**config.mk**
```make
export PLATFORM = asap7
export DESIGN_NAME = au_incdec_arbiter
export DESIGN_NICKNAME = d
export VERILOG_FILES = /design/src/rtl/au_incdec_arbiter.sv
export SDC_FILE = /design/constraint.sdc
export NUM_CORES = 1
export LEC_CHECK = 0
export BUFFER_PORTS_ARGS = -buffer_cell BUFx2_ASAP7_75t_R
export CORE_MARGIN = 1.5
export CORE_UTILIZATION = 34
export CORNER = BC
export CTS_CLUSTER_SIZE = 10
export DETAILED_ROUTE_END_ITERATION = 8
export GPL_TIMING_DRIVEN = 0
export PLACE_DENSITY = 0.58
export RECOVER_POWER = 25
export SLEW_MARGIN = 20
export SYNTH_ARGS = -nofsm -noshare
export SYNTH_HDL_FRONTEND = slang
export SYNTH_HIERARCHICAL = 1
export SYNTH_MINIMUM_KEEP_SIZE = 0
export SYNTH_SLANG_ARGS = --single-unit
```
**constraint.sdc**
```tcl
# times in ps, capacitances in fF
create_clock -name clk -period 371 [get_ports clk]
set_input_delay 55.65 -clock clk [delete_from_list [all_inputs] [get_ports clk]]
set_output_delay 55.65 -clock clk [all_outputs]
set_load 2 [all_outputs]
```
**src/rtl/au_incdec_arbiter.sv**
```systemverilog
// N up/down counters sharing one incrementer-decrementer behind a round-robin arbiter.
// Define AU_INCDEC_ARBITER_SAT_EN for saturating counters and the rsp_sat output.

module AU_incdec #(
  parameter int WIDTH = 8,
  parameter int ARCH  = 0
) (
  input  logic [WIDTH-1:0] a_i,
  input  logic             dec_i,
  output logic [WIDTH-1:0] y_o,
  output logic             co_o
);

  logic [WIDTH-1:0] p;
  logic [WIDTH-1:0] g;

  // bit k toggles when every lower bit propagates (all ones for inc, all zeros for dec)
  function automatic logic [WIDTH-1:0] pfx(input logic [WIDTH-1:0] pi);
    logic [WIDTH-1:0] t;
    t = pi;
    if (ARCH == 0) begin
      for (int k = 1; k < WIDTH; k++)
        t[k] = t[k] & t[k-1];
    end else if (ARCH == 1) begin
      for (int d = 1; d < WIDTH; d = d * 2)
        for (int k = WIDTH - 1; k >= d; k--)
          t[k] = t[k] & t[k-d];
    end else begin
      for (int l = 0; (1 << l) < WIDTH; l++)
        for (int k = 0; k < WIDTH; k++)
          if (((k >> l) & 1) == 1)
            t[k] = t[k] & t[((k >> (l + 1)) << (l + 1)) + (1 << l) - 1];
    end
    return t;
  endfunction

  // propagate terms, prefix-AND, then toggle
  always_comb begin
    p    = dec_i ? ~a_i : a_i;
    g    = pfx(p);
    y_o  = a_i;
    y_o[0] = ~a_i[0];
    for (int k = 1; k < WIDTH; k++)
      y_o[k] = a_i[k] ^ g[k-1];
    co_o = g[WIDTH-1];
  end

endmodule

module au_incdec_arbiter #(
  parameter int WIDTH = 8,
  parameter int NREQ  = 4,
  parameter int ARCH  = 0,
  localparam int IDW  = (NREQ > 1) ? $clog2(NREQ) : 1
) (
  input  logic                  clk,
  input  logic                  rst,
  input  logic                  clr,
  input  logic [NREQ-1:0]       req_valid,
  input  logic [NREQ-1:0]       req_dec,
  output logic [NREQ-1:0]       req_ready,
  output logic                  rsp_valid,
  output logic [IDW-1:0]        rsp_id,
  output logic [WIDTH-1:0]      rsp_data,
`ifdef AU_INCDEC_ARBITER_SAT_EN
  output logic                  rsp_sat,
`endif
  output logic [NREQ*WIDTH-1:0] cnt
);

  typedef struct packed {
    logic [IDW-1:0] id;
    logic           dec;
  } ex_t;

  logic [NREQ*WIDTH-1:0] cnt_q, cnt_d;
  logic [IDW-1:0]        rr_q, rr_d;
  logic                  ex_vld_q, ex_vld_d;
  ex_t                   ex_q, ex_d;
  logic                  rsp_valid_q, rsp_valid_d;
  logic [IDW-1:0]        rsp_id_q, rsp_id_d;
  logic [WIDTH-1:0]      rsp_data_q, rsp_data_d;
  logic                  sat_q, sat_d;

  logic [NREQ-1:0]       gnt;
  logic [IDW-1:0]        gidx;
  logic                  gdec;
  logic                  found;
  logic [WIDTH-1:0]      opnd;
  logic [WIDTH-1:0]      au_y;
  logic                  au_co;
  logic [WIDTH-1:0]      result;
  logic                  sat;

  // round-robin search starting at rr_q
  always_comb begin : arb
    int idx;
    idx   = 0;
    gnt   = '0;
    gidx  = '0;
    gdec  = 1'b0;
    found = 1'b0;
    if (!rst && !clr) begin
      for (int j = 0; j < NREQ; j++) begin
        idx = (int'(rr_q) + j) % NREQ;
        if (!found && req_valid[idx]) begin
          found    = 1'b1;
          gnt[idx] = 1'b1;
          gidx     = IDW'(idx);
          gdec     = req_dec[idx];
        end
      end
    end
  end

  // operand fetch for the op in execute
  always_comb begin
    opnd = cnt_q[int'(ex_q.id)*WIDTH +: WIDTH];
  end

  AU_incdec #(
    .WIDTH(WIDTH),
    .ARCH (ARCH)
  ) u_au (
    .a_i  (opnd),
    .dec_i(ex_q.dec),
    .y_o  (au_y),
    .co_o (au_co)
  );

  // carry-out means inc at all-ones or dec at zero
`ifdef AU_INCDEC_ARBITER_SAT_EN
  always_comb begin
    sat    = au_co;
    result = au_co ? opnd : au_y;
  end
`else
  always_comb begin
    sat    = 1'b0;
    result = au_y;
  end
`endif

  // next state: clr wipes counters and the in-flight op
  always_comb begin
    cnt_d       = cnt_q;
    rr_d        = rr_q;
    ex_vld_d    = 1'b0;
    ex_d        = ex_q;
    rsp_valid_d = 1'b0;
    rsp_id_d    = rsp_id_q;
    rsp_data_d  = rsp_data_q;
    sat_d       = 1'b0;
    if (clr) begin
      cnt_d = '0;
    end else begin
      if (found) begin
        ex_vld_d = 1'b1;
        ex_d.id  = gidx;
        ex_d.dec = gdec;
        if (int'(gidx) == NREQ - 1)
          rr_d = '0;
        else
          rr_d = gidx + 1'b1;
      end
      if (ex_vld_q) begin
        cnt_d[int'(ex_q.id)*WIDTH +: WIDTH] = result;
        rsp_valid_d = 1'b1;
        rsp_id_d    = ex_q.id;
        rsp_data_d  = result;
        sat_d       = sat;
      end
    end
  end

  // state registers
  always_ff @(posedge clk) begin
    if (rst) begin
      cnt_q       <= '0;
      rr_q        <= '0;
      ex_vld_q    <= 1'b0;
      ex_q        <= '0;
      rsp_valid_q <= 1'b0;
      rsp_id_q    <= '0;
      rsp_data_q  <= '0;
      sat_q       <= 1'b0;
    end else begin
      cnt_q       <= cnt_d;
      rr_q        <= rr_d;
      ex_vld_q    <= ex_vld_d;
      ex_q        <= ex_d;
      rsp_valid_q <= rsp_valid_d;
      rsp_id_q    <= rsp_id_d;
      rsp_data_q  <= rsp_data_d;
      sat_q       <= sat_d;
    end
  end

  assign req_ready = gnt;
  assign rsp_valid = rsp_valid_q;
  assign rsp_id    = rsp_id_q;
  assign rsp_data  = rsp_data_q;
  assign cnt       = cnt_q;
`ifdef AU_INCDEC_ARBITER_SAT_EN
  assign rsp_sat   = sat_q;
`else
  logic unused_sat;
  assign unused_sat = sat_q;
`endif

endmodule

```
-- Word-level counts from Yosys, hierarchy flattened
Cells that the tools add are included.
- equal/unequal tests: 1
- shift operators: 3
- bitwise gates (word level): 22
- muxes and demuxes: 61
- add/subtract/negate cells: 5
- $lt $le $gt $ge: 8
- reductions and logical operators: 19
- operators by type and width (operator ; count):
    2-to-1 mux 1 bit ; 33
    negator 5 -> 33 bit ; 1
    variable shift 8 x 33 -> 32 bit (first input constant) ; 1
    indexed part select 8 x 33 -> 32 bit ; 1
    bitwise mux 32 bit ; 1
    2-to-1 mux 4 bit ; 8
    indexed part select 32 x 6 -> 8 bit ; 1
    binary-select mux 1 bit (select 2 bit) ; 8
    less-than comparator 3 x 4 -> 1 bit (second input constant) ; 3
    2-to-1 mux 2 bit ; 6
    OR 4 bit ; 3
    >= comparator 3 x 1 -> 1 bit (second input constant) ; 3
    demux 1 bit (select 2 bit) ; 4
    logical AND 1 bit ; 8
    OR reduction 2 bit ; 4
    2-to-1 mux 7 bit ; 1
    inverter 7 bit ; 1
    bitwise XOR 1 bit ; 7
    AND 1 bit ; 6
    zero test 1 bit ; 5
    adder 2 x 1 -> 2 bit (second input constant) ; 2
    adder 2 bit (second input constant) ; 2
    AND reduction 2 bit ; 2
    AND 1 bit (first input constant) ; 3
    4 further kinds ; 5
- flip-flop bits (word level): 49
- output and inout port bits: 47
- word-level logic and storage cells: 127
- bits of input ports: 11

-- Logic depth before layout (Yosys ltp)
Gate-level depths: netlist (run 1).
- depth after elaboration: 19
- gate-level depth with buffers: 10
- depth with buffers taken out: 8

-- By module
Netlist (run 1), hierarchy kept.
- modules (own cells, without submodules) (module ; cells an instance ; area each (um2) ; times used ; sequential area each (um2)):
    au_incdec_arbiter ; 328 ; 38.316 ; 1 ; 14.288
    AU_incdec ; 36 ; 3.980 ; 1 ; 0.000

-- Worst setup path before layout (run 1)
Ideal clock, no wire load.
- path kind: flip-flop to flip-flop
- from: register ex_q[2] in the netlist's numbering
- to: register rsp_data_q[4] (netlist: rsp_data[4])
- buffers on the path: 2
- clock period less this slack: 257.7 ps
- library setup time: 15.2 ps
- setup slack: 113.3 ps
- cell stages (with the launch flop): 11
- arrival: 242.5 ps
- required time: 355.8 ps
- cells stage by stage: DFFHQNx1 BUFx2 BUFx2 NAND2x1 OA211x2 AO21x1 INVx1 OR5x1 NAND2x1 XOR2x1 OA211x2
- longest elaborated chain between the ends: 7
- ends and longest elaborated chain (element ; line ; RTL):
    from (decl) ; 79 ; ex_t ex_q, ex_d;
    from (signal assigned) ; 182 ; ex_q <= '0;
    from (signal assigned) ; 191 ; ex_q <= ex_d;
    indexed part select 32 x 6 -> 8 bit (*) ; 118 ; opnd = cnt_q[int'(ex_q.id)*WIDTH +: WIDTH];
    net opnd[1] ; 89 ; logic [WIDTH-1:0] opnd;
    inverter 7 bit ; 39 ; p = dec_i ? ~a_i : a_i;
    2-to-1 mux 7 bit (*) ; 39 ;
    AND 1 bit (*) (3 in a row) ; 23 ; t[k] = t[k] & t[k-1];
    bitwise XOR 1 bit (*) ; 44 ; y_o[k] = a_i[k] ^ g[k-1];
    net au_y[4] ; 90 ; logic [WIDTH-1:0] au_y;
    to (signal assigned) ; 194 ; rsp_data_q <= rsp_data_d;
    to (decl) ; 82 ; logic [WIDTH-1:0] rsp_data_q, rsp_data_d;
The timed path passes the listed nets; every way through them passes the cells marked *.
A chain may end at the register's enable or synchronous reset.

-- Worst setup path in the final report (run 1)
- from: register rr_q[1]
- to: output port req_ready[2]
- longest elaborated chain between the ends: 16
- elaborated cells between the ends (all ways): 63
- those cells by class: 3 x add/sub; 8 x order compare; 33 x mux; 6 x bitwise; 13 x reduce/logical
- ends and longest elaborated chain (element ; line ; RTL):
    from (decl) ; 77 ; logic [IDW-1:0] rr_q, rr_d;
    from (signal assigned) ; 189 ; rr_q <= rr_d;
    adder 2 x 1 -> 2 bit or binary-select mux 1 bit (select 2 bit) (tied branches) ; 105, 106 ;
    OR reduction 2 bit (no line) or 2-to-1 mux 1 bit (tied branches) ; n/a ;
    AND 1 bit (no line) or 2-to-1 mux 1 bit (tied branches) ; n/a ;
    less-than comparator 3 x 4 -> 1 bit (not written as such), or another cell as far along ; 108 ; gnt[idx] = 1'b1;
    logical AND 1 bit (not written as such) or zero test 1 bit (tied branches) ; 108, 106 ;
    2-to-1 mux 1 bit (not written as such) or logical AND 1 bit (tied branches) ; 108, 106 ;
    demux 1 bit (select 2 bit) or 2-to-1 mux 1 bit (tied branches) ; 108, 106 ;
    OR 4 bit (no line) or 2-to-1 mux 1 bit (tied branches) ; n/a ;
    2-to-1 mux 4 bit or zero test 1 bit (tied branches) ; 106 ; if (!found && req_valid[idx]) begin
    2-to-1 mux 4 bit or logical AND 1 bit (tied branches) ; 103, 106 ;
    OR 4 bit (no line) or 2-to-1 mux 1 bit (tied branches) ; n/a ;
    2-to-1 mux 4 bit or 2-to-1 mux 1 bit (tied branches) ; 106, 103 ;
    2-to-1 mux 4 bit or zero test 1 bit (tied branches) ; 103, 106 ;
    OR 4 bit (no line) or logical AND 1 bit (tied branches) ; n/a ;
    2-to-1 mux 4 bit (*) ; 106 ;
    2-to-1 mux 4 bit (*) ; 103 ; if (!rst && !clr) begin
    to (decl) ; 61 ; output logic [NREQ-1:0] req_ready,
Every way passes the cells marked *; elsewhere a longest branch is shown, timed or not. The select of a mux whose other input is x is not followed.

==> flow_metrics.py, run 1 <==
metrics = {
    "run_status": {
        "status": "finished, final reports clean",
    },
    "final_layout": {
        "layout.nets": 432,
        "layout_commonest_cell": "BUFx2",
        "final_cell_mix": "76 x BUFx2, 62 x INVx1, 53 x NAND2x1",
        "drive_above_1_share_pct": 40.52,
        "syn_to_final_growth_pct": 16.98,
        "fill_cells": 649,
        "diodes": 0,
    },
    "critical_path": {
        "end_kind": "output pin",
        "crit_family": "simple AND/OR/NAND/NOR gates",
        "max_stage_delay_ps": 57,
        "critical_path_required_ps": 315,
        "slowest_stage": "DFFHQNx1",
        "critPathMaxFanout": 10,
        "crit_chain": "BUFx3 -> AO32x1 -> INVx1 -> AND4x2 -> OR2x6 -> AND2x2 -> BUFx2",
        "critPathArrivalTime_ps": 241,
        "worst-path-buf-inv": 3,
        "crit_type": "reg2out",
        "cp-start-kind": "register",
    },
    "sta": {
        "relSlewSlack_pct": 85.01,
        "setup_violations": 0,
        "finalHoldViolations": 0,
        "period_minus_slack_ps": 296.8,
        "fin_crit_sh_pct": 79.99,
        "final_max_slew_viol_count": 0,
        "fmax_mhz": 3370,
        "fin_tns_setup_ps": 0,
        "clock_skew_ps": 3.757,
        "rsz0062_at_grt": "no",
        "worstMarginPinSlew_ps": 47.98,
    },
    "grt": {
        "gr-usage-all-layers_pct": 6.113,
        "overflow": 0,
        "grt_max_degree": 16,
        "grt_pass1_vias": 3022,
        "grt_pass1_wl_mm": 1.560,
    },
    "hold_path": {
        "hp-class": "in2reg",
    },
    "yosys": {
        "synth_fp_nets": 372,
        "syn_area_per_cell_sq_um": 0.1163,
        "synth_warnings": 33,
        "synth_area_sq_um": 41.99,
        "synthCells": 361,
    },
    "route": {
        "drc": 0,
        "wl_per_cell_microns": 1.972,
        "avgViaCountPerCell": 6.504,
        "vias": 3265,
        "initialDrtViolationCount": 48,
        "ant_nets": 0,
        "wl_microns": 990,
        "drt-pass1-iter-count": 3,
    },
    "cts": {
        "clock-sinks": 49,
        "tritoncts": "done",
        "cts_root_buffer": "BUFx4",
        "insertion_delay_ps": 44,
        "htree_levels": 2,
        "numCtsBuffers": 5,
        "cts_max_path_buffers": 2,
        "clkSlewWorstSetupHoldPaths_ps": 23,
        "hold_buffers": 0,
        "cts_setup_buffers": 0,
        "post_cts_resized": 0,
    },
    "floorplanning": {
        "ios": 58,
        "die_w_microns": 14.11,
        "die_y_microns": 14.11,
        "core_sq_um": 119.6,
        "dieArea_sq_um": 199.2,
        "rows": 40,
        "start_util_pct": 35.12,
    },
    "job": {
        "cap_violations": 0,
    },
    "placement": {
        "globalplace.congestion": 0.5336,
        "place_hpwl_microns": 758,
        "port-buffer-count": 53,
    },
    "power": {
        "powerDensity_mw_per_mm2": 10200,
        "leakagePower_nw": 32.70,
        "vdd_drop_max_v": 0.003390,
        "total_power_w": 0.0005011,
    },
}
[state kept, by name, summed over array words and instances (netlist names)]
signal     count
cnt           32
rsp_data       8
ex_q           3
rr_q           2
rsp_id         2
ex_vld_q       1
rsp_valid      1
[worst paths after layout]
kind           start            to  slack (ps)  cells after the start
max          rr_q[1]  req_ready[2]          74                      7
min              rst     rsp_valid          23                      2
max reg2reg  ex_q[2]       cnt[30]          87                     10
min reg2reg  cnt[25]       cnt[25]          57                      2
[per-stage QoR]
stage | util, % | cells | instance area [sq um] | setup slack, ps | hold WS (ps)
floorplan | - | 361 | 41.99 | 115.6 | 52.05
global placement | 40.30 | 494 | 48.19 | 89.38 | 56.39
detailed placement | 40.30 | 494 | 48.19 | 88.41 | 56.24
CTS | 41.09 | 502 | 49.12 | 75.30 | 23.04
global route | 41.09 | 502 | 49.12 | 67.45 | 23.52
finish | 41.09 | 502 | 49.12 | 74.25 | 22.98
[power breakdown]
| group | internal, W | switching [W] |
|---|---|---|
| Sequential | 0.000211 | 0.00000816 |
| Combinational | 0.0000709 | 0.0000860 |
| Clock | 0.0000568 | 0.0000685 |
| Total | 0.000339 | 0.000163 |
[layer usage]
layer	global-route usage (%)	up-vias	routed length [microns]
M1	-	1310	-
M2	14.44	1765	414
M3	12.27	158	482
M4	1.824	32	73
M5	1.111	0	19
M6	0	0	0
M7	0	-	0
[area by class of cell]
cell class / instances / area (sq um) / area share [%]
clock inverter: 1 / 0.1166 / 0.2375
tap: 80 / 2.333 / 4.749
buffer: 29 / 2.508 / 5.105
sequential: 49 / 14.29 / 29.09
clock buffer: 7 / 0.8165 / 1.662
multi-input combinational: 218 / 22.26 / 45.33
timing repair buffer: 53 / 3.864 / 7.866
inverter: 65 / 2.931 / 5.966
Power figures use the tool's default switching activity.
==> inputs of run 2 (changes only) <==
--- a/config.mk
+++ b/config.mk
@@ -12,7 +12,7 @@
 export CTS_CLUSTER_SIZE = 10
 export DETAILED_ROUTE_END_ITERATION = 8
 export GPL_TIMING_DRIVEN = 0
-export PLACE_DENSITY = 0.58
+export PLACE_DENSITY = 0.6
 export RECOVER_POWER = 25
 export SLEW_MARGIN = 20
 export SYNTH_ARGS = -nofsm -noshare
==> constraint.sdc (replaced) <==
# times in ps, capacitances in fF
create_clock -name clk -period 260 [get_ports clk]
set_input_delay 39 -clock clk [delete_from_list [all_inputs] [get_ports clk]]
set_output_delay 39 -clock clk [all_outputs]
set_load 2 [all_outputs]
==> flow_metrics.py, run 2 (synthesis gave the netlist of run 1 again) <==
metrics = {
    "run_status": {
        "status": "finished, violations left",
        "violations": "negative setup slack",
    },
    "power": {
        "clkPwrFrac_pct": 26.2,
        "p_comb_share_pct": 32.6,
        "p_seq_share_pct": 41.2,
        "p_int_w": 0.0005268,
        "power.switching_w": 0.0002332,
        "total_power_w": 0.0007601,
        "powerDensity_mw_per_mm2": 15000,
        "p_sw_share_pct": 30.69,
        "leakagePower_nw": 34.89,
        "vdd_drop_max_v": 0.004206,
    },
    "cts": {
        "cts_root_buffer": "BUFx4",
        "htree_levels": 2,
        "tritoncts": "done",
        "clock-sinks": 49,
        "clkSlewWorstSetupHoldPaths_ps": 21,
        "hold_buffers": 0,
        "cts_max_path_buffers": 2,
        "insertion_delay_ps": 44,
        "numCtsBuffers": 5,
    },
    "critical_path": {
        "cpMostUsedCell": "BUFx6f",
        "slowest_stage": "DFFHQNx2",
        "crit_family": "simple AND/OR/NAND/NOR gates",
        "critPathMaxFanout": 5,
        "crit_chain": "BUFx6f -> NOR2x2 -> AO32x1 -> INVx1 -> AND4x2 -> OR2x6 -> AND2x4 -> BUFx6f",
        "crit_type": "reg2out",
        "critPathArrivalTime_ps": 228,
        "max_stage_delay_ps": 55,
        "end_kind": "output pin",
        "critical_path_required_ps": 221,
        "cp-start-kind": "register",
        "worst-path-buf-inv": 3,
    },
    "floorplanning": {
        "die_w_microns": 14.11,
        "dieArea_sq_um": 199.2,
        "start_util_pct": 35.12,
        "die_y_microns": 14.11,
        "core_sq_um": 119.6,
        "rows": 40,
        "ios": 58,
    },
    "final_layout": {
        "ff_latch_area_sq_um": 14.30,
        "layout.nets": 439,
        "final_cell_area_sq_um": 50.68,
        "fill_cells": 623,
        "multiInputGateArea_sq_um": 22.50,
        "largest_reg_flops": 32,
        "diodes": 0,
        "syn_to_final_growth_pct": 20.70,
        "final_cell_mix": "67 x BUFx2, 62 x INVx1, 53 x NAND2x1",
        "drive_above_1_share_pct": 42.99,
        "layout_commonest_cell": "BUFx2",
    },
    "route": {
        "top_layer": "M5",
        "wl_mm": 1.001,
        "ant_nets": 0,
        "m4WireLength_microns": 95,
        "drc": 0,
        "drt-pass1-iter-count": 4,
        "m2_length_microns": 407,
        "wl_per_cell_microns": 1.970,
        "vias": 3354,
        "initialDrtViolationCount": 67,
        "wl_m3_microns": 472,
        "avgViaCountPerCell": 6.602,
    },
    "sta": {
        "final_max_slew_viol_count": 0,
        "setup_violations": 3,
        "clock_skew_ps": 3.236,
        "fin_crit_sh_pct": 102.6,
        "rsz0062_at_grt": "yes",
        "setup_slack_ps": -6.717,
        "worst_hold_slack_ps": 6.910,
        "worstMarginPinSlew_ps": 39.59,
        "fin_tns_setup_ps": -14.18,
        "finalHoldViolations": 0,
        "period_minus_slack_ps": 266.7,
        "relSlewSlack_pct": 87.63,
        "fmax_mhz": 3749,
    },
    "grt": {
        "grt_pass1_vias": 2935,
        "overflow": 0,
        "gr-usage-all-layers_pct": 6.053,
        "grt_pass1_wl_mm": 1.544,
        "grt_max_degree": 15,
    },
    "hold_path": {
        "hp-class": "in2reg",
    },
    "placement": {
        "place_area_sq_um": 48.19,
        "globalplace.congestion": 0.5269,
        "place_hpwl_microns": 753.5,
        "port-buffer-count": 53,
    },
    "job": {
        "cap_violations": 0,
    },
}
## run 2: changes by cell type in the layout (fill, tap and decap cells not counted), sizes merged
cell and delta:
BUF +7, INV -1
## run 2: power groups by stage
stage | Combinational (W) | Sequential [W] | Clock, W
after floorplan | 0.000185 | 0.000323 | 0
after CTS | 0.000240 | 0.000313 | 0.000202
final | 0.000248 | 0.000313 | 0.000199
after global placement | 0.000223 | 0.000324 | 0
after detailed placement | 0.000223 | 0.000324 | 0
after global routing | 0.000258 | 0.000314 | 0.000209
## run 2: through the flow
step	cells	worst slack (ps)	utilization, %
6_report	508	-6.717	42.39
5_1_grt	508	-10.66	42.39
4_1_cts	506	-4.024	41.93
3_5_place_dp	494	-21.37	40.30
3_3_place_gp	494	-22.91	40.30
2_1_floorplan	361	4.629	-
## run 2: path summary, 6_finish.rpt
path                            slack, ps  cells past startpoint  startpoint           end
worst min register to register         57                      2     cnt[29]       cnt[29]
worst max register to register          5                      9     ex_q[2]        cnt[5]
worst min-delay path                    7                      2         rst     rsp_valid
worst max-delay path                   -7                      8     rr_q[1]  req_ready[2]
## run 2: worst reg2reg max path, stage by stage (launching register included)
cell and delay (ps):
DFFHQNx1 41, BUFx6f 18, BUFx4f 22, NOR2x1 10, AO21x1 20, AO21x2 22
OR5x1 44, AO21x1 24, XNOR2x1 21, OA211x2 27
## run 2: cell type report
class | count | share of cell area, %
sequential | 49 | 28.22
clock buffer | 7 | 2.100
buffer | 29 | 5.725
inverter | 65 | 5.811
multi-input combinational | 218 | 44.39
tap | 80 | 4.603
timing repair buffer | 60 | 9.148
## run 2: repair_timing
item / CTS / global route
gates resized for setup: 17 / 9
pin swaps: 8 / 7
endpoints found under the setup margin: 23 / 23
setup buffers: 5 / 2
cloned: 0 / 0
## run 2: per-layer routing
| layer | global-route usage (%) | vias to the layer above |
|---|---|---|
| M1 | - | 1323 |
| M2 | 14.53 | 1785 |
| M3 | 11.81 | 215 |
| M4 | 1.784 | 31 |
| M5 | 1.317 | 0 |
| M6 | 0 | 0 |
| M7 | 0 | - |
